File: src/rtl/uart_tx_buf.sv
// uart_tx_buf: byte FIFO feeding an 8N1 serial transmitter with a registered line output.
// A write into a full FIFO is kept only when the transmitter pops a byte on the same edge.
module uart_tx_buf #(
  parameter int CLK_FREQ = 12000000,
  parameter int BAUD     = 115200,
  parameter int DEPTH    = 8
) (
  input  logic       clk,
  input  logic       rst,
  input  logic [7:0] tx_data,
  input  logic       tx_data_rdy,
  output logic       o_serial_data,
  output logic       tx_busy,
  output logic       fifo_full,
  output logic       drop_err
);

  // state | meaning
  // IDLE  | line high, waiting for a queued byte
  // START | start bit (low) for one bit period
  // DATA  | data bits shift[idx], LSB first
  // STOP  | stop bit (high); last cycle pops the next byte if one is queued

  localparam int DIV = CLK_FREQ / BAUD;
  localparam int BCW = (DIV > 1) ? $clog2(DIV) : 1;
  localparam logic [BCW-1:0] BAUD_LAST = BCW'(DIV - 1);
  localparam int PW = $clog2(DEPTH);
  localparam logic [PW:0] FULL_CNT = (PW+1)'(DEPTH);

  typedef enum logic [1:0] {S_IDLE, S_START, S_DATA, S_STOP} state_t;

  state_t          state_q, state_d;
  logic [BCW-1:0]  baud_q, baud_d;
  logic [2:0]      idx_q, idx_d;
  logic [7:0]      shift_q, shift_d;
  logic [PW-1:0]   rd_ptr_q, rd_ptr_d;
  logic [PW-1:0]   wr_ptr_q, wr_ptr_d;
  logic [PW:0]     count_q, count_d;
  logic            drop_q, drop_d;
  logic            serial_q, serial_d;
  logic [7:0]      mem [DEPTH];

  logic            baud_tc;
  logic            non_empty;
  logic            pop;
  logic            push;

  assign baud_tc   = (baud_q == '0);
  assign non_empty = (count_q != '0);

  always_ff @(posedge clk) begin
    if (rst) begin
      state_q  <= S_IDLE;
      baud_q   <= '0;
      idx_q    <= '0;
      shift_q  <= '0;
      rd_ptr_q <= '0;
      wr_ptr_q <= '0;
      count_q  <= '0;
      drop_q   <= 1'b0;
      serial_q <= 1'b1;
    end else begin
      state_q  <= state_d;
      baud_q   <= baud_d;
      idx_q    <= idx_d;
      shift_q  <= shift_d;
      rd_ptr_q <= rd_ptr_d;
      wr_ptr_q <= wr_ptr_d;
      count_q  <= count_d;
      drop_q   <= drop_d;
      serial_q <= serial_d;
    end
  end

  always_ff @(posedge clk) begin
    if (!rst && push) begin
      mem[wr_ptr_q] <= tx_data;
    end
  end

  always_comb begin
    state_d = state_q;
    baud_d  = baud_q;
    idx_d   = idx_q;
    shift_d = shift_q;
    pop     = 1'b0;
    case (state_q)
      S_IDLE: begin
        if (non_empty) begin
          pop     = 1'b1;
          shift_d = mem[rd_ptr_q];
          baud_d  = BAUD_LAST;
          state_d = S_START;
        end
      end
      S_START: begin
        if (baud_tc) begin
          baud_d  = BAUD_LAST;
          idx_d   = 3'd0;
          state_d = S_DATA;
        end else begin
          baud_d = baud_q - BCW'(1);
        end
      end
      S_DATA: begin
        if (baud_tc) begin
          baud_d = BAUD_LAST;
          if (idx_q == 3'd7) begin
            state_d = S_STOP;
          end else begin
            idx_d = idx_q + 3'd1;
          end
        end else begin
          baud_d = baud_q - BCW'(1);
        end
      end
      S_STOP: begin
        if (baud_tc) begin
          if (non_empty) begin
            pop     = 1'b1;
            shift_d = mem[rd_ptr_q];
            baud_d  = BAUD_LAST;
            state_d = S_START;
          end else begin
            state_d = S_IDLE;
          end
        end else begin
          baud_d = baud_q - BCW'(1);
        end
      end
      default: state_d = S_IDLE;
    endcase
  end

  // A pop on the same edge frees the slot a full-FIFO write needs.
  always_comb begin
    push     = tx_data_rdy && ((count_q != FULL_CNT) || pop);
    drop_d   = drop_q || (tx_data_rdy && !push);
    wr_ptr_d = push ? (wr_ptr_q + PW'(1)) : wr_ptr_q;
    rd_ptr_d = pop  ? (rd_ptr_q + PW'(1)) : rd_ptr_q;
    case ({push, pop})
      2'b10:   count_d = count_q + (PW+1)'(1);
      2'b01:   count_d = count_q - (PW+1)'(1);
      default: count_d = count_q;
    endcase
  end

  always_comb begin
    serial_d = 1'b1;
    case (state_d)
      S_START: serial_d = 1'b0;
      S_DATA:  serial_d = shift_d[idx_d];
      default: serial_d = 1'b1;
    endcase
  end

  assign o_serial_data = serial_q;
  assign tx_busy       = (state_q != S_IDLE) || non_empty;
  assign fifo_full     = (count_q == FULL_CNT);
  assign drop_err      = drop_q;

endmodule

File: config.mk
export PLATFORM = asap7
export DESIGN_NAME = uart_tx_buf
export DESIGN_NICKNAME = d
export VERILOG_FILES = /design/src/rtl/uart_tx_buf.sv
export SDC_FILE = /design/constraint.sdc
export NUM_CORES = 1
export LEC_CHECK = 0
export BUFFER_PORTS_ARGS = -buffer_cell BUFx3_ASAP7_75t_R
export CORE_MARGIN = 1
export CORE_UTILIZATION = 45
export CORNER = TC
export CTS_BUF_LIST = BUFx2_ASAP7_75t_R BUFx4_ASAP7_75t_R BUFx8_ASAP7_75t_R
export DETAILED_ROUTE_END_ITERATION = 16
export PLACE_DENSITY_LB_ADDON = 0.2
export SLEW_MARGIN = 20
export SYNTH_ARGS = -nofsm -noshare
export SYNTH_HDL_FRONTEND = slang
export SYNTH_SLANG_ARGS = --single-unit
File: constraint.sdc
# times in ps, capacitances in fF
create_clock -name clk -period 650 [get_ports clk]
set_input_delay 0 -clock clk [delete_from_list [all_inputs] [get_ports clk]]
set_output_delay 0 -clock clk [all_outputs]
set_load 0.5 [all_outputs]
Word-level counts from Yosys, hierarchy flattened
Memory sizes are Yosys's and may differ from the RTL's. A register that Yosys moved wholly into a read port is not among the register bits.
Cells that the tools add are included.
{"block": "word_totals", "reg_bits": 32, "ram_bits": 64, "in_bits": 11, "wordCells": 70, "n_memories": 1}
{"name": "mem", "words": 8, "width": 8, "rd": 1, "rd_clocked_by_memory_dff": 1, "write_ports": 1, "line": "41", "source": "logic [7:0] mem [DEPTH];"}
{"block": "op_classes", "add_sub_neg": 6, "magnitude_cmp": 1, "eq_ne": 10, "mux": 29, "reduce_logical": 14}
{"cell": "$mux W7", "count": 3}
{"cell": "$pmux W7 S3", "count": 1}
{"cell": "$mux W8", "count": 2}
{"cell": "$pmux W8 S2", "count": 1}
{"cell": "$mux W3", "count": 5}
{"cell": "$mux W2", "count": 5}
{"cell": "$add A3 B1 Y3 const B", "count": 3}
{"cell": "$eq A2 B2 Y1 const B", "count": 4}
{"cell": "$pmux W2 S4", "count": 1}
{"cell": "$pmux W4 S2", "count": 1}
{"cell": "$logic_not A7 Y1", "count": 1}
{"cell": "$sub A7 B1 Y7 const B", "count": 1}
{"cell": "$eq A2 B1 Y1 const B", "count": 3}
{"cell": "$mux W1", "count": 6}
{"cell": "$pmux W3 S2", "count": 1}
{"cell": "$add A4 B1 Y4 const B", "count": 1}
{"cell": "$eq A4 B4 Y1 const B", "count": 1}
{"cell": "$lt A3 B4 Y1 const B", "count": 1}
{"cell": "$ne A4 B4 Y1 const B", "count": 1}
{"cell": "$pmux W1 S2", "count": 2}
{"cell": "$reduce_bool A2 Y1", "count": 2}
{"cell": "$reduce_bool A4 Y1", "count": 1}
{"cell": "$sub A4 B1 Y4 const B", "count": 1}
{"cell": "$bmux W1 S3", "count": 1}
{"cell": "6 further kinds", "count": 11}

Logic depth before layout (Yosys ltp)
Gate-level depths: netlist of the first run.
{"block": "depth", "word_depth": 9, "depth_mapped": 11, "mapped_depth_nobuf": 9}

Worst setup path before layout of the first run
OpenSTA, ideal clock, no wires.
{"block": "synth_timing", "path_kind": "register to register", "startpoint": "reg baud_q[1]", "endpoint": "reg count_q[2]", "t_arrival_ps": 352.1, "required_time_ps": 629.4, "slack_ps": 277.3, "path_stages_with_launch": 12, "path_buffers": 2, "period_less_slack_ps": 372.7, "path_cell_list": "DFFHQNx1 NAND3x2 OR5x1 BUFx6f AO21x1 BUFx3 NOR2x1 FAx1 OR4x1 OA21x2 XNOR2x2 NOR2x1"}
{"block": "synth_between", "elab_chain_len": 7, "elab_cells_between_ends": 9}
{"item": "from (decl)", "line": "33", "source": "logic [BCW-1:0] baud_q, baud_d;"}
{"item": "from (signal assigned)", "line": "64", "source": "baud_q <= baud_d;"}
{"item": "$logic_not A7 Y1 *", "line": "48", "source": "assign baud_tc = (baud_q == '0);"}
{"item": "$mux W1 *", "line": "118", "source": "if (baud_tc) begin"}
{"item": "$pmux W1 S2 *", "line": "87", "source": "case (state_q)"}
{"item": "$logic_or A1 B1 Y1", "line": "137", "source": "push = tx_data_rdy && ((count_q != FULL_CNT) || pop);"}
{"item": "$logic_and A1 B1 Y1", "line": "137"}
{"item": "$eq A2 B1 Y1 or $eq A2 B2 Y1 (tied branches)", "line": "141", "source": "case ({push, pop})"}
{"item": "$pmux W4 S2 or $reduce_bool A2 Y1 (tied branches)"}
{"item": "to (signal assigned)", "line": "69", "source": "count_q <= count_d;"}
{"item": "to (decl)", "line": "38", "source": "logic [PW:0] count_q, count_d;"}
Every way passes the cells marked *; elsewhere a longest branch is shown, timed or not.
A chain may end at the register's enable or synchronous reset.

Worst setup path in the final report of the first run
{"block": "layout_timing", "startpoint": "reg baud_q[1]", "endpoint": "mem mem[2][6]"}
{"block": "layout_between", "elab_chain_len": 8}
{"item": "$logic_not A7 Y1", "line": "48"}
{"item": "$mux W1", "line": "118"}
{"item": "$pmux W1 S2", "line": "87"}
{"item": "$logic_or A1 B1 Y1", "line": "137"}
{"item": "$logic_and A1 B1 Y1", "line": "137"}
{"item": "$logic_and A1 B1 Y1", "line": "76", "source": "if (!rst && push) begin"}
{"item": "$mux W1", "line": "76"}
{"item": "$mux W1 (not written as such)", "line": "77", "source": "mem[wr_ptr_q] <= tx_data;"}
{"item": "to (decl)", "line": "41"}
No other way between the ends.

==> results of run 1 <==
## cell families after synthesis
kind of cell	count (synthesis)	synth area share
and+or+nand+nor	225	0.289
AOI/OAI and AO/OA	134	0.209
DFF	99	0.409
buffers and inverters	74	0.0734
xor gates and xnor gates	7	0.0159
adders and majority gates	1	0.00289
## layout make-up
type | instances | share of cell area
clock buffers | 13 | 0.0200
clock inverters | 3 | 0.00328
inverters | 40 | 0.0231
multi-input cells | 367 | 0.482
flip-flops and latches | 99 | 0.382
well taps | 92 | 0.0355
repair buffers | 53 | 0.0542
## worst max-delay path by stage
| stage | to |
|---|---|
| 3_3_place_gp | count_q[2]$_SDFFE_PP0P_ |
| 2_1_floorplan | count_q[2]$_SDFFE_PP0P_ |
| 4_1_cts | mem[2][0]$_DFFE_PP_ |
| 3_5_place_dp | count_q[2]$_SDFFE_PP0P_ |
| 6_report | mem[2][6]$_DFFE_PP_ |
| 5_1_grt | count_q[2]$_SDFFE_PP0P_ |
## stage by stage
| stage | hold slack (ps) | worst slack, ps | total power [mW] | utilization |
|---|---|---|---|---|
| after floorplan | 8.20 | 277 | 0.592 | - |
| after global placement | 30.1 | 212 | 0.620 | 0.459 |
| after detailed placement | 30.1 | 202 | 0.623 | 0.459 |
| after CTS | 4.72 | 198 | 0.731 | 0.488 |
| after global routing | 5.94 | 177 | 0.754 | 0.488 |
| final | 7.15 | 194 | 0.728 | 0.488 |
## state kept, by name (all words and copies together) (netlist names), named ones only
register,count
mem,64
shift_q,8
baud_q,7
count_q,4
idx_q,3
rd_ptr_q,3
wr_ptr_q,3
state_q,2
drop_err,1
o_serial_data,1
## power groups by stage
stage | Clock [mW] | Sequential [mW] | Combinational (mW)
after floorplan | 0 | 0.308 | 0.284
after global placement | 0 | 0.314 | 0.306
after detailed placement | 0 | 0.314 | 0.309
after CTS | 0.106 | 0.306 | 0.319
after global routing | 0.110 | 0.309 | 0.335
final | 0.104 | 0.306 | 0.318
## worst max-delay path, stage by stage, from the launching register on
cell,delay (ps)
DFFHQNx1,84
NAND3x2,23
OR5x1,76
NAND3x2,34
AND4x1,69
AND3x1,92
NOR2x1,25
AO21x1,26
BUFx2,20
## layer usage
metal,global-route usage,vias to the layer above
M1,-,1878
M2,0.172,2529
M3,0.160,160
M4,0.0232,14
M5,0.0132,0
M6,0,0
M7,0,-
## placed cells by master (no fill, tap or decap), types with 2 or more instances in the layout
| cell type | instances |
|---|---|
| NAND2x1 | 107 |
| DFFHQNx1 | 98 |
| OA21x2 | 49 |
| NOR2x1 | 41 |
| INVx1 | 40 |
| BUFx2 | 38 |
| AO21x1 | 37 |
| AND2x2 | 27 |
| AND3x1 | 21 |
| BUFx3 | 16 |
| BUFx4 | 9 |
| AO32x1 | 8 |
| OR3x1 | 8 |
| OA211x2 | 8 |
| AO33x2 | 7 |
| OA33x2 | 7 |
| XNOR2x2 | 6 |
| AND4x1 | 6 |
| OR2x2 | 5 |
| OA22x2 | 5 |
| OR4x1 | 4 |
| AO21x2 | 4 |
| BUFx8 | 3 |
| NAND3x2 | 2 |
| AO31x2 | 2 |
| AND5x1 | 2 |
| AOI21x1 | 2 |
| AOI211x1 | 2 |
| INVx4 | 2 |
## timing repair
action	CTS	global route
gates resized for setup	0	0
hold buffers	37	0
endpoints found under the hold margin	73	0
setup buffers	0	0
==> impl_metrics.toml, run 1 <==
[hold_path]
hold_path_class = "in2reg"
hold_depth = 5
holdPathEnd = "drop_err$_SDFF_PP0_"
hold_start = "tx_data_rdy"

[cts]
clkSinkCount = 99
tritoncts = "done"
clock_latency_ps = 67
cts_max_level = 3
root_buffer = "BUFx4"
clk_pin_slew_ps = 27
cts_buffer_depth = 2
numCtsBuffers = 9

[synth]
syn_nets = 552
synth.area.top_cells = "DFFHQNx1, NAND2x1, OA21x2"
netlist_instances = 540
ys_seq_area_frac = 0.409
yosysMostFrequentCell = "NAND2x1"
synth-async-reset-ratio = 0
synth_top_cell_area_share = 0.409
synth_area_sq_um = 70.5
syn_area_per_cell_sq_um = 0.131
synth_top_cell_by_area = "DFFHQNx1"
ys_ff_latch = 99
ys_types = 36
yosysWarnings = 1
synth_common_cells = "NAND2x1, DFFHQNx1, OA21x2"
ys.flop_type = "DFFHQNx1"

[worst_setup_path]
r2r-end = "mem[2][6]$_DFFE_PP_"
path_class = "reg2reg"
critPathMaxFanout = 16
reg2reg_from = "baud_q[1]$_SDFF_PP0_"
reg2reg_slack_ps = 194
startpoint = "baud_q[1]$_SDFF_PP0_"
worstSetupEndpointType = "register"
arrival_ps = 520
rr_worst_depth = 8
cp.required_ps = 715
start_kind = "register"

[sta]
drv_slew = 0
setup-tns-final_ps = 0
slew_headroom = 0.496
worst_pin_slew_ps = 161
max_freq_ghz = 2.19
fin_skew_ps = 5.44
fin_crit_sh = 0.701
hold_viol = 0
rsz0062_at_grt = "false"
period_needed_ps = 456
setup_viol = 0

[route]
routed_wl_mm = 1.26
wl_m2_microns = 523
m4_length_microns = 79
top_layer = "M5"
drtIter0Drc = 105
vias = 4581
wl_m3_microns = 644
ant_nets = 0
wl_per_cell_microns = 1.89
firstDrtPassIters = 4
drcViolationCount = 0
via_per_inst = 6.87

[cells_and_area]
diodes = 0
drive_above_1_share = 0.336
nNetsFinal = 582
area_delta_synth_final_pct = 7.28
final_cells = 667
nFillCells = 805
seqCellArea_sq_um = 28.9
multiInputGateArea_sq_um = 36.5
final_cell_area_sq_um = 75.6

[power]
p_int_mw = 0.476
p_sw_mw = 0.252
power.leakage_nw = 63.6
cellPowerDensity_nw_per_um2 = 9630
seqPwrFrac = 0.420
pwr-share-clk = 0.142
pwr-share-comb = 0.437
vdd_ir_drop_max_mv = 2.08
sw_frac_of_total = 0.346

[floorplanning]
core_sq_um = 155
die_h_microns = 14.5
dieArea_sq_um = 211
num_rows = 46
die_w_microns = 14.5
io_pins = 15
start_util = 0.455

[global_routing]
grt_first_pass_wirelength_mm = 2.07
grt_usage = 0.0764
grt_max_degree = 40
grt-ovfl-total = 0
grt_pass1_vias = 4368

[placement]
portBuffers = 14
dpl.hpwl_microns = 858
gp_congestion = 0.542
place_inst = 614
post_dp_cell_area_sq_um = 71.2

[run]
drv_cap = 0

[run_status]
status = "completed"
Note: power is estimated with default switching activity, not from simulation.
==> run 2, diff against run 1 <==
==> constraint.sdc (replaced) <==
# times in ps, capacitances in fF
create_clock -name clk -period 380 [get_ports clk]
set_input_delay 0 -clock clk [delete_from_list [all_inputs] [get_ports clk]]
set_output_delay 0 -clock clk [all_outputs]
set_load 0.5 [all_outputs]
==> impl_metrics.toml, run 2 (same netlist as run 1, synthesis figures left out) <==
[floorplanning]
core_sq_um = 155
die_h_microns = 14.5
num_rows = 46
dieArea_sq_um = 211
io_pins = 15
start_util = 0.455
die_w_microns = 14.5

[placement]
post_dp_cell_area_sq_um = 73.5
dpl.hpwl_microns = 874
dpl_worst_slack_ps = 16.9
gp_congestion = 0.530
portBuffers = 14

[worst_setup_path]
cp.required_ps = 446
startpoint = "baud_q[1]$_SDFF_PP0_"
reg2reg_from = "baud_q[1]$_SDFF_PP0_"
path_class = "reg2reg"
r2r-end = "mem[2][6]$_DFFE_PP_"
arrival_ps = 433
cp-endpoint = "mem[2][6]$_DFFE_PP_"
start_kind = "register"
worstSetupEndpointType = "register"
critPathMaxFanout = 16
reg2reg_slack_ps = 13
rr_worst_depth = 10

[route]
m4_length_microns = 102
via_per_inst = 6.94
wl_m3_microns = 663
firstDrtPassIters = 3
routed_wl_mm = 1.32
drcViolationCount = 0
wl_m2_microns = 536
drtIter0Drc = 73
ant_nets = 0
wl_per_cell_microns = 1.92
vias = 4779

[global_routing]
grt_usage = 0.0795
grt_max_degree = 26
grt_first_pass_wirelength_mm = 2.12
grt_pass1_vias = 4400
grt-ovfl-total = 0

[cells_and_area]
largest_reg_flops = 64
area_delta_synth_final_pct = 10.4
drive_above_1_share = 0.360
nNetsFinal = 605
diodes = 0
final_common_cell = "NAND2x1"
final_cell_mix = "NAND2x1, DFFHQNx1, OA21x2"
largest-register = "mem"
final_cell_area_sq_um = 77.9
reg_top3 = "mem (64), shift_q (8), baud_q (7)"

[sta]
hold_viol = 0
fin_ws_ps = 13.0
worst_pin_slew_ps = 83.0
rsz0062_at_grt = "false"
setup-tns-final_ps = 0
setup_viol = 0
period_needed_ps = 367
hold_ws_ps = 4.45
slew_headroom = 0.741
max_freq_ghz = 2.72
fin_skew_ps = 5.03
fin_crit_sh = 0.966
drv_slew = 0

[hold_path]
hold_path_class = "in2reg"

[cts]
root_buffer = "BUFx4"
clock_latency_ps = 67
cts_max_level = 3
clk_pin_slew_ps = 28
tritoncts = "done"
clkSinkCount = 99
cts_buffer_depth = 2
numCtsBuffers = 9

[run]
drv_cap = 0

[power]
power.leakage_nw = 68.2
cellPowerDensity_nw_per_um2 = 16200
vdd_ir_drop_max_mv = 3.47

[run_status]
status = "completed"
==> run 2: per-stage QoR <==
stage | util | cells | total power [mW]
after floorplan | - | 540 | 1.01
after global placement | 0.474 | 637 | 1.09
after detailed placement | 0.474 | 637 | 1.09
after CTS | 0.501 | 688 | 1.27
after global routing | 0.503 | 689 | 1.31
final | 0.503 | 689 | 1.26
==> run 2: timing repair <==
item | CTS | global route
hold buffers | 36 | 0
gates resized for setup | 0 | 3
hold endpoints to repair | 73 | 0
endpoints found under the setup margin | 0 | 6
setup buffers | 0 | 1
==> run 2: area by class of cell <==
| cell class | instances | area, sq um |
|---|---|---|
| timing repair buffer | 76 | 6.50 |
| clock buffer | 11 | 1.27 |
| tap | 92 | 2.68 |
| inverter | 40 | 1.75 |
| multi-input combinational | 367 | 36.5 |
| fill | 814 | 77.1 |
| clock inverter | 4 | 0.306 |
| sequential | 99 | 28.9 |
==> run 2: worst min-delay path by stage <==
stage           startpoint  cells past startpoint                    to  slack, ps
2_1_floorplan   tx_data[0]                      1   mem[0][0]$_DFFE_PP_          8
3_3_place_gp           rst                      2  baud_q[0]$_SDFF_PP0_         31
3_5_place_dp           rst                      2  baud_q[0]$_SDFF_PP0_         30
4_1_cts        tx_data_rdy                      5   drop_err$_SDFF_PP0_          2
5_1_grt        tx_data_rdy                      5   drop_err$_SDFF_PP0_          2
6_report       tx_data_rdy                      5   drop_err$_SDFF_PP0_          4
==> run 2: metal layers <==
metal,vias up,GRT usage,part of all wire
M1,1923,-,-
M2,2646,0.176,0.41
M3,193,0.164,0.50
M4,17,0.0268,0.077
M5,0,0.0191,0.014
M6,0,0,0
M7,-,0,0
==> run 2: power breakdown <==
group          internal (mW)  switching [mW]  leakage (nW)
sequential             0.450          0.0648          22.2
clock                 0.0647           0.103          1.88
combinational          0.313           0.269          44.1
total                  0.827           0.436          68.2
==> run 2: critical path: stages (launching register included) <==
cell      delay, ps
DFFHQNx1         70
NAND3x2          19
OR5x1            56
BUFx3            29
NAND3x2          21
AND4x1           43
AND3x1           31
BUFx4f           32
NOR2x1           16
AO21x1           23
BUFx2            18
==> run 3, diff against run 2 <==
--- a/config.mk
+++ b/config.mk
@@ -6,12 +6,12 @@
 export NUM_CORES = 1
 export LEC_CHECK = 0
 export BUFFER_PORTS_ARGS = -buffer_cell BUFx3_ASAP7_75t_R
-export CORE_MARGIN = 1
 export CORE_UTILIZATION = 45
 export CORNER = TC
 export CTS_BUF_LIST = BUFx2_ASAP7_75t_R BUFx4_ASAP7_75t_R BUFx8_ASAP7_75t_R
 export DETAILED_ROUTE_END_ITERATION = 16
 export PLACE_DENSITY_LB_ADDON = 0.2
+export REMOVE_ABC_BUFFERS = 1
 export SLEW_MARGIN = 20
 export SYNTH_ARGS = -nofsm -noshare
 export SYNTH_HDL_FRONTEND = slang
==> constraint.sdc (replaced) <==
# times in ps, capacitances in fF
create_clock -name clk -period 435 [get_ports clk]
set_input_delay 0 -clock clk [delete_from_list [all_inputs] [get_ports clk]]
set_output_delay 0 -clock clk [all_outputs]
set_load 0.5 [all_outputs]
==> impl_metrics.toml, run 3 (same netlist as run 1, synthesis figures left out) <==
[run_status]
status = "completed"

[sta]
fin_crit_sh = 0.925
drv_slew = 0
setup-tns-final_ps = 0
rsz0062_at_grt = "false"
max_freq_ghz = 2.48
hold_ws_ps = 4.99
period_needed_ps = 402
fin_ws_ps = 32.5
worst_pin_slew_ps = 133
fin_skew_ps = 5.04
slew_headroom = 0.584
setup_viol = 0
hold_viol = 0

[worst_setup_path]
start_kind = "register"
crit_top_cell = "OR3x1"
cpLargestDelayFamily = "simple AND/OR/NAND/NOR gates"
arrival_ps = 466
cpPeakStageDelay_ps = 79
worstSetupEndpointType = "register"
reg2reg_from = "baud_q[2]$_SDFF_PP0_"
path_cells = "NAND3x2, OR5x1, AO31x2, OR3x1, OR3x1, BUFx3, OA21x2"
worst-path-buf-inv = 1
rr_worst_depth = 7
critPathMaxFanout = 15
path_class = "reg2reg"
cp.required_ps = 498
r2r-end = "mem[3][6]$_DFFE_PP_"
cp.depth = 7
reg2reg_slack_ps = 33
startpoint = "baud_q[2]$_SDFF_PP0_"
cp_slowest_cell = "DFFHQNx1"
cp-endpoint = "mem[3][6]$_DFFE_PP_"

[hold_path]
hold_start = "tx_data_rdy"
hold_path_class = "in2reg"

[power]
power_mw = 1.09
power.leakage_nw = 66.7
sw_frac_of_total = 0.343
seqPwrFrac = 0.412
p_int_mw = 0.719
p_sw_mw = 0.376
pwr-share-clk = 0.132
pwr-share-comb = 0.456
cellPowerDensity_nw_per_um2 = 14200
vdd_ir_drop_max_mv = 3.34

[placement]
portBuffers = 14
post_dp_cell_area_sq_um = 73.0
dpl_worst_slack_ps = 37.9
place_inst = 634
gp_congestion = 0.534
dpl.hpwl_microns = 872

[floorplanning]
num_rows = 46
dieArea_sq_um = 211
die_w_microns = 14.5
die_h_microns = 14.5
core_sq_um = 155
start_util = 0.455
io_pins = 15

[cells_and_area]
drive_above_1_share = 0.357
reg_top3 = "mem (64), shift_q (8), baud_q (7)"
final_cell_area_sq_um = 77.2
nNetsFinal = 602
largest-register = "mem"
final_common_cell = "NAND2x1"
nFillCells = 778
final_cells = 686
area_delta_synth_final_pct = 9.53
largest_reg_flops = 64
final_util = 0.498
diodes = 0
final_cell_mix = "NAND2x1, DFFHQNx1, OA21x2"

[global_routing]
grt_usage = 0.0764
grt_pass1_vias = 4349
grt_first_pass_wirelength_mm = 2.07
grt-ovfl-total = 0
grt_max_degree = 40

[cts]
numCtsBuffers = 9
cts_setup_buffers = 0
clock_latency_ps = 66
cts_buffer_depth = 2
tritoncts = "done"
root_buffer = "BUFx4"
clk_pin_slew_ps = 27
clkSinkCount = 99
cts_max_level = 3

[route]
via_per_inst = 6.81
routed_wl_mm = 1.28
drtIter0Drc = 112
ant_nets = 0
vias = 4673
wl_per_cell_microns = 1.87
firstDrtPassIters = 4
drcViolationCount = 0

[run]
drv_cap = 0
## run 3: changes by cell type in the layout (fill, tap and decap cells not counted)
cell,change
BUFx6f,-4
INVx4,-2
BUFx2,+3
BUFx4f,-3
BUFx3,+3
## run 3: worst register-to-register path, delay by kind of cell (launching register included)
kind                   cells  stage delay, ps
buffers and inverters      1              45
flip-flops                 1              79
AND/OR/NAND/NOR            4             216
AO/OA/AOI/OAI              2              61
## run 3: power groups by stage
stage | clock network, mW | logic, mW | registers [mW]
after global routing | 0.155 | 0.523 | 0.455
after detailed placement | 0 | 0.483 | 0.463
after CTS | 0.147 | 0.500 | 0.451
final | 0.144 | 0.500 | 0.451
after global placement | 0 | 0.482 | 0.462
after floorplan | 0 | 0.389 | 0.477
## run 3: routing by layer
| layer | routed length (microns) | up-vias | part of all wire | global-route usage |
|---|---|---|---|---|
| M6 | 0 | 0 | 0 | 0 |
| M4 | 67 | 21 | 0.052 | 0.0164 |
| M3 | 642 | 166 | 0.50 | 0.159 |
| M1 | - | 1917 | - | - |
| M2 | 549 | 2569 | 0.43 | 0.172 |
| M5 | 22 | 0 | 0.017 | 0.0220 |
| M7 | 0 | - | 0 | 0 |
## run 3: what timing repair did
action / 4_1_cts / 5_1_grt
hold buffers: 37 / 0
endpoints found under the hold margin: 73 / 0
gates resized for setup: 0 / 0
## run 3: worst min path at each step
stage / end / slack [ps] / cells past startpoint
detailed placement: baud_q[0]$_SDFF_PP0_ / 29 / 2
floorplan: baud_q[0]$_SDFF_PP0_ / -4 / 1
CTS: drop_err$_SDFF_PP0_ / 1 / 5
finish: drop_err$_SDFF_PP0_ / 5 / 5
global placement: baud_q[0]$_SDFF_PP0_ / 30 / 2
global route: drop_err$_SDFF_PP0_ / 0.6 / 5
## run 3: area by class of cell
type                       count  area [sq um]  area share
clock buffer                  13          1.41      0.0183
inverter                      40          1.75      0.0227
timing repair buffer          73          5.90      0.0765
tap                           92          2.68      0.0347
clock inverter                 2         0.131     0.00170
multi-input combinational    367          36.5       0.472
sequential                    99          28.9       0.374
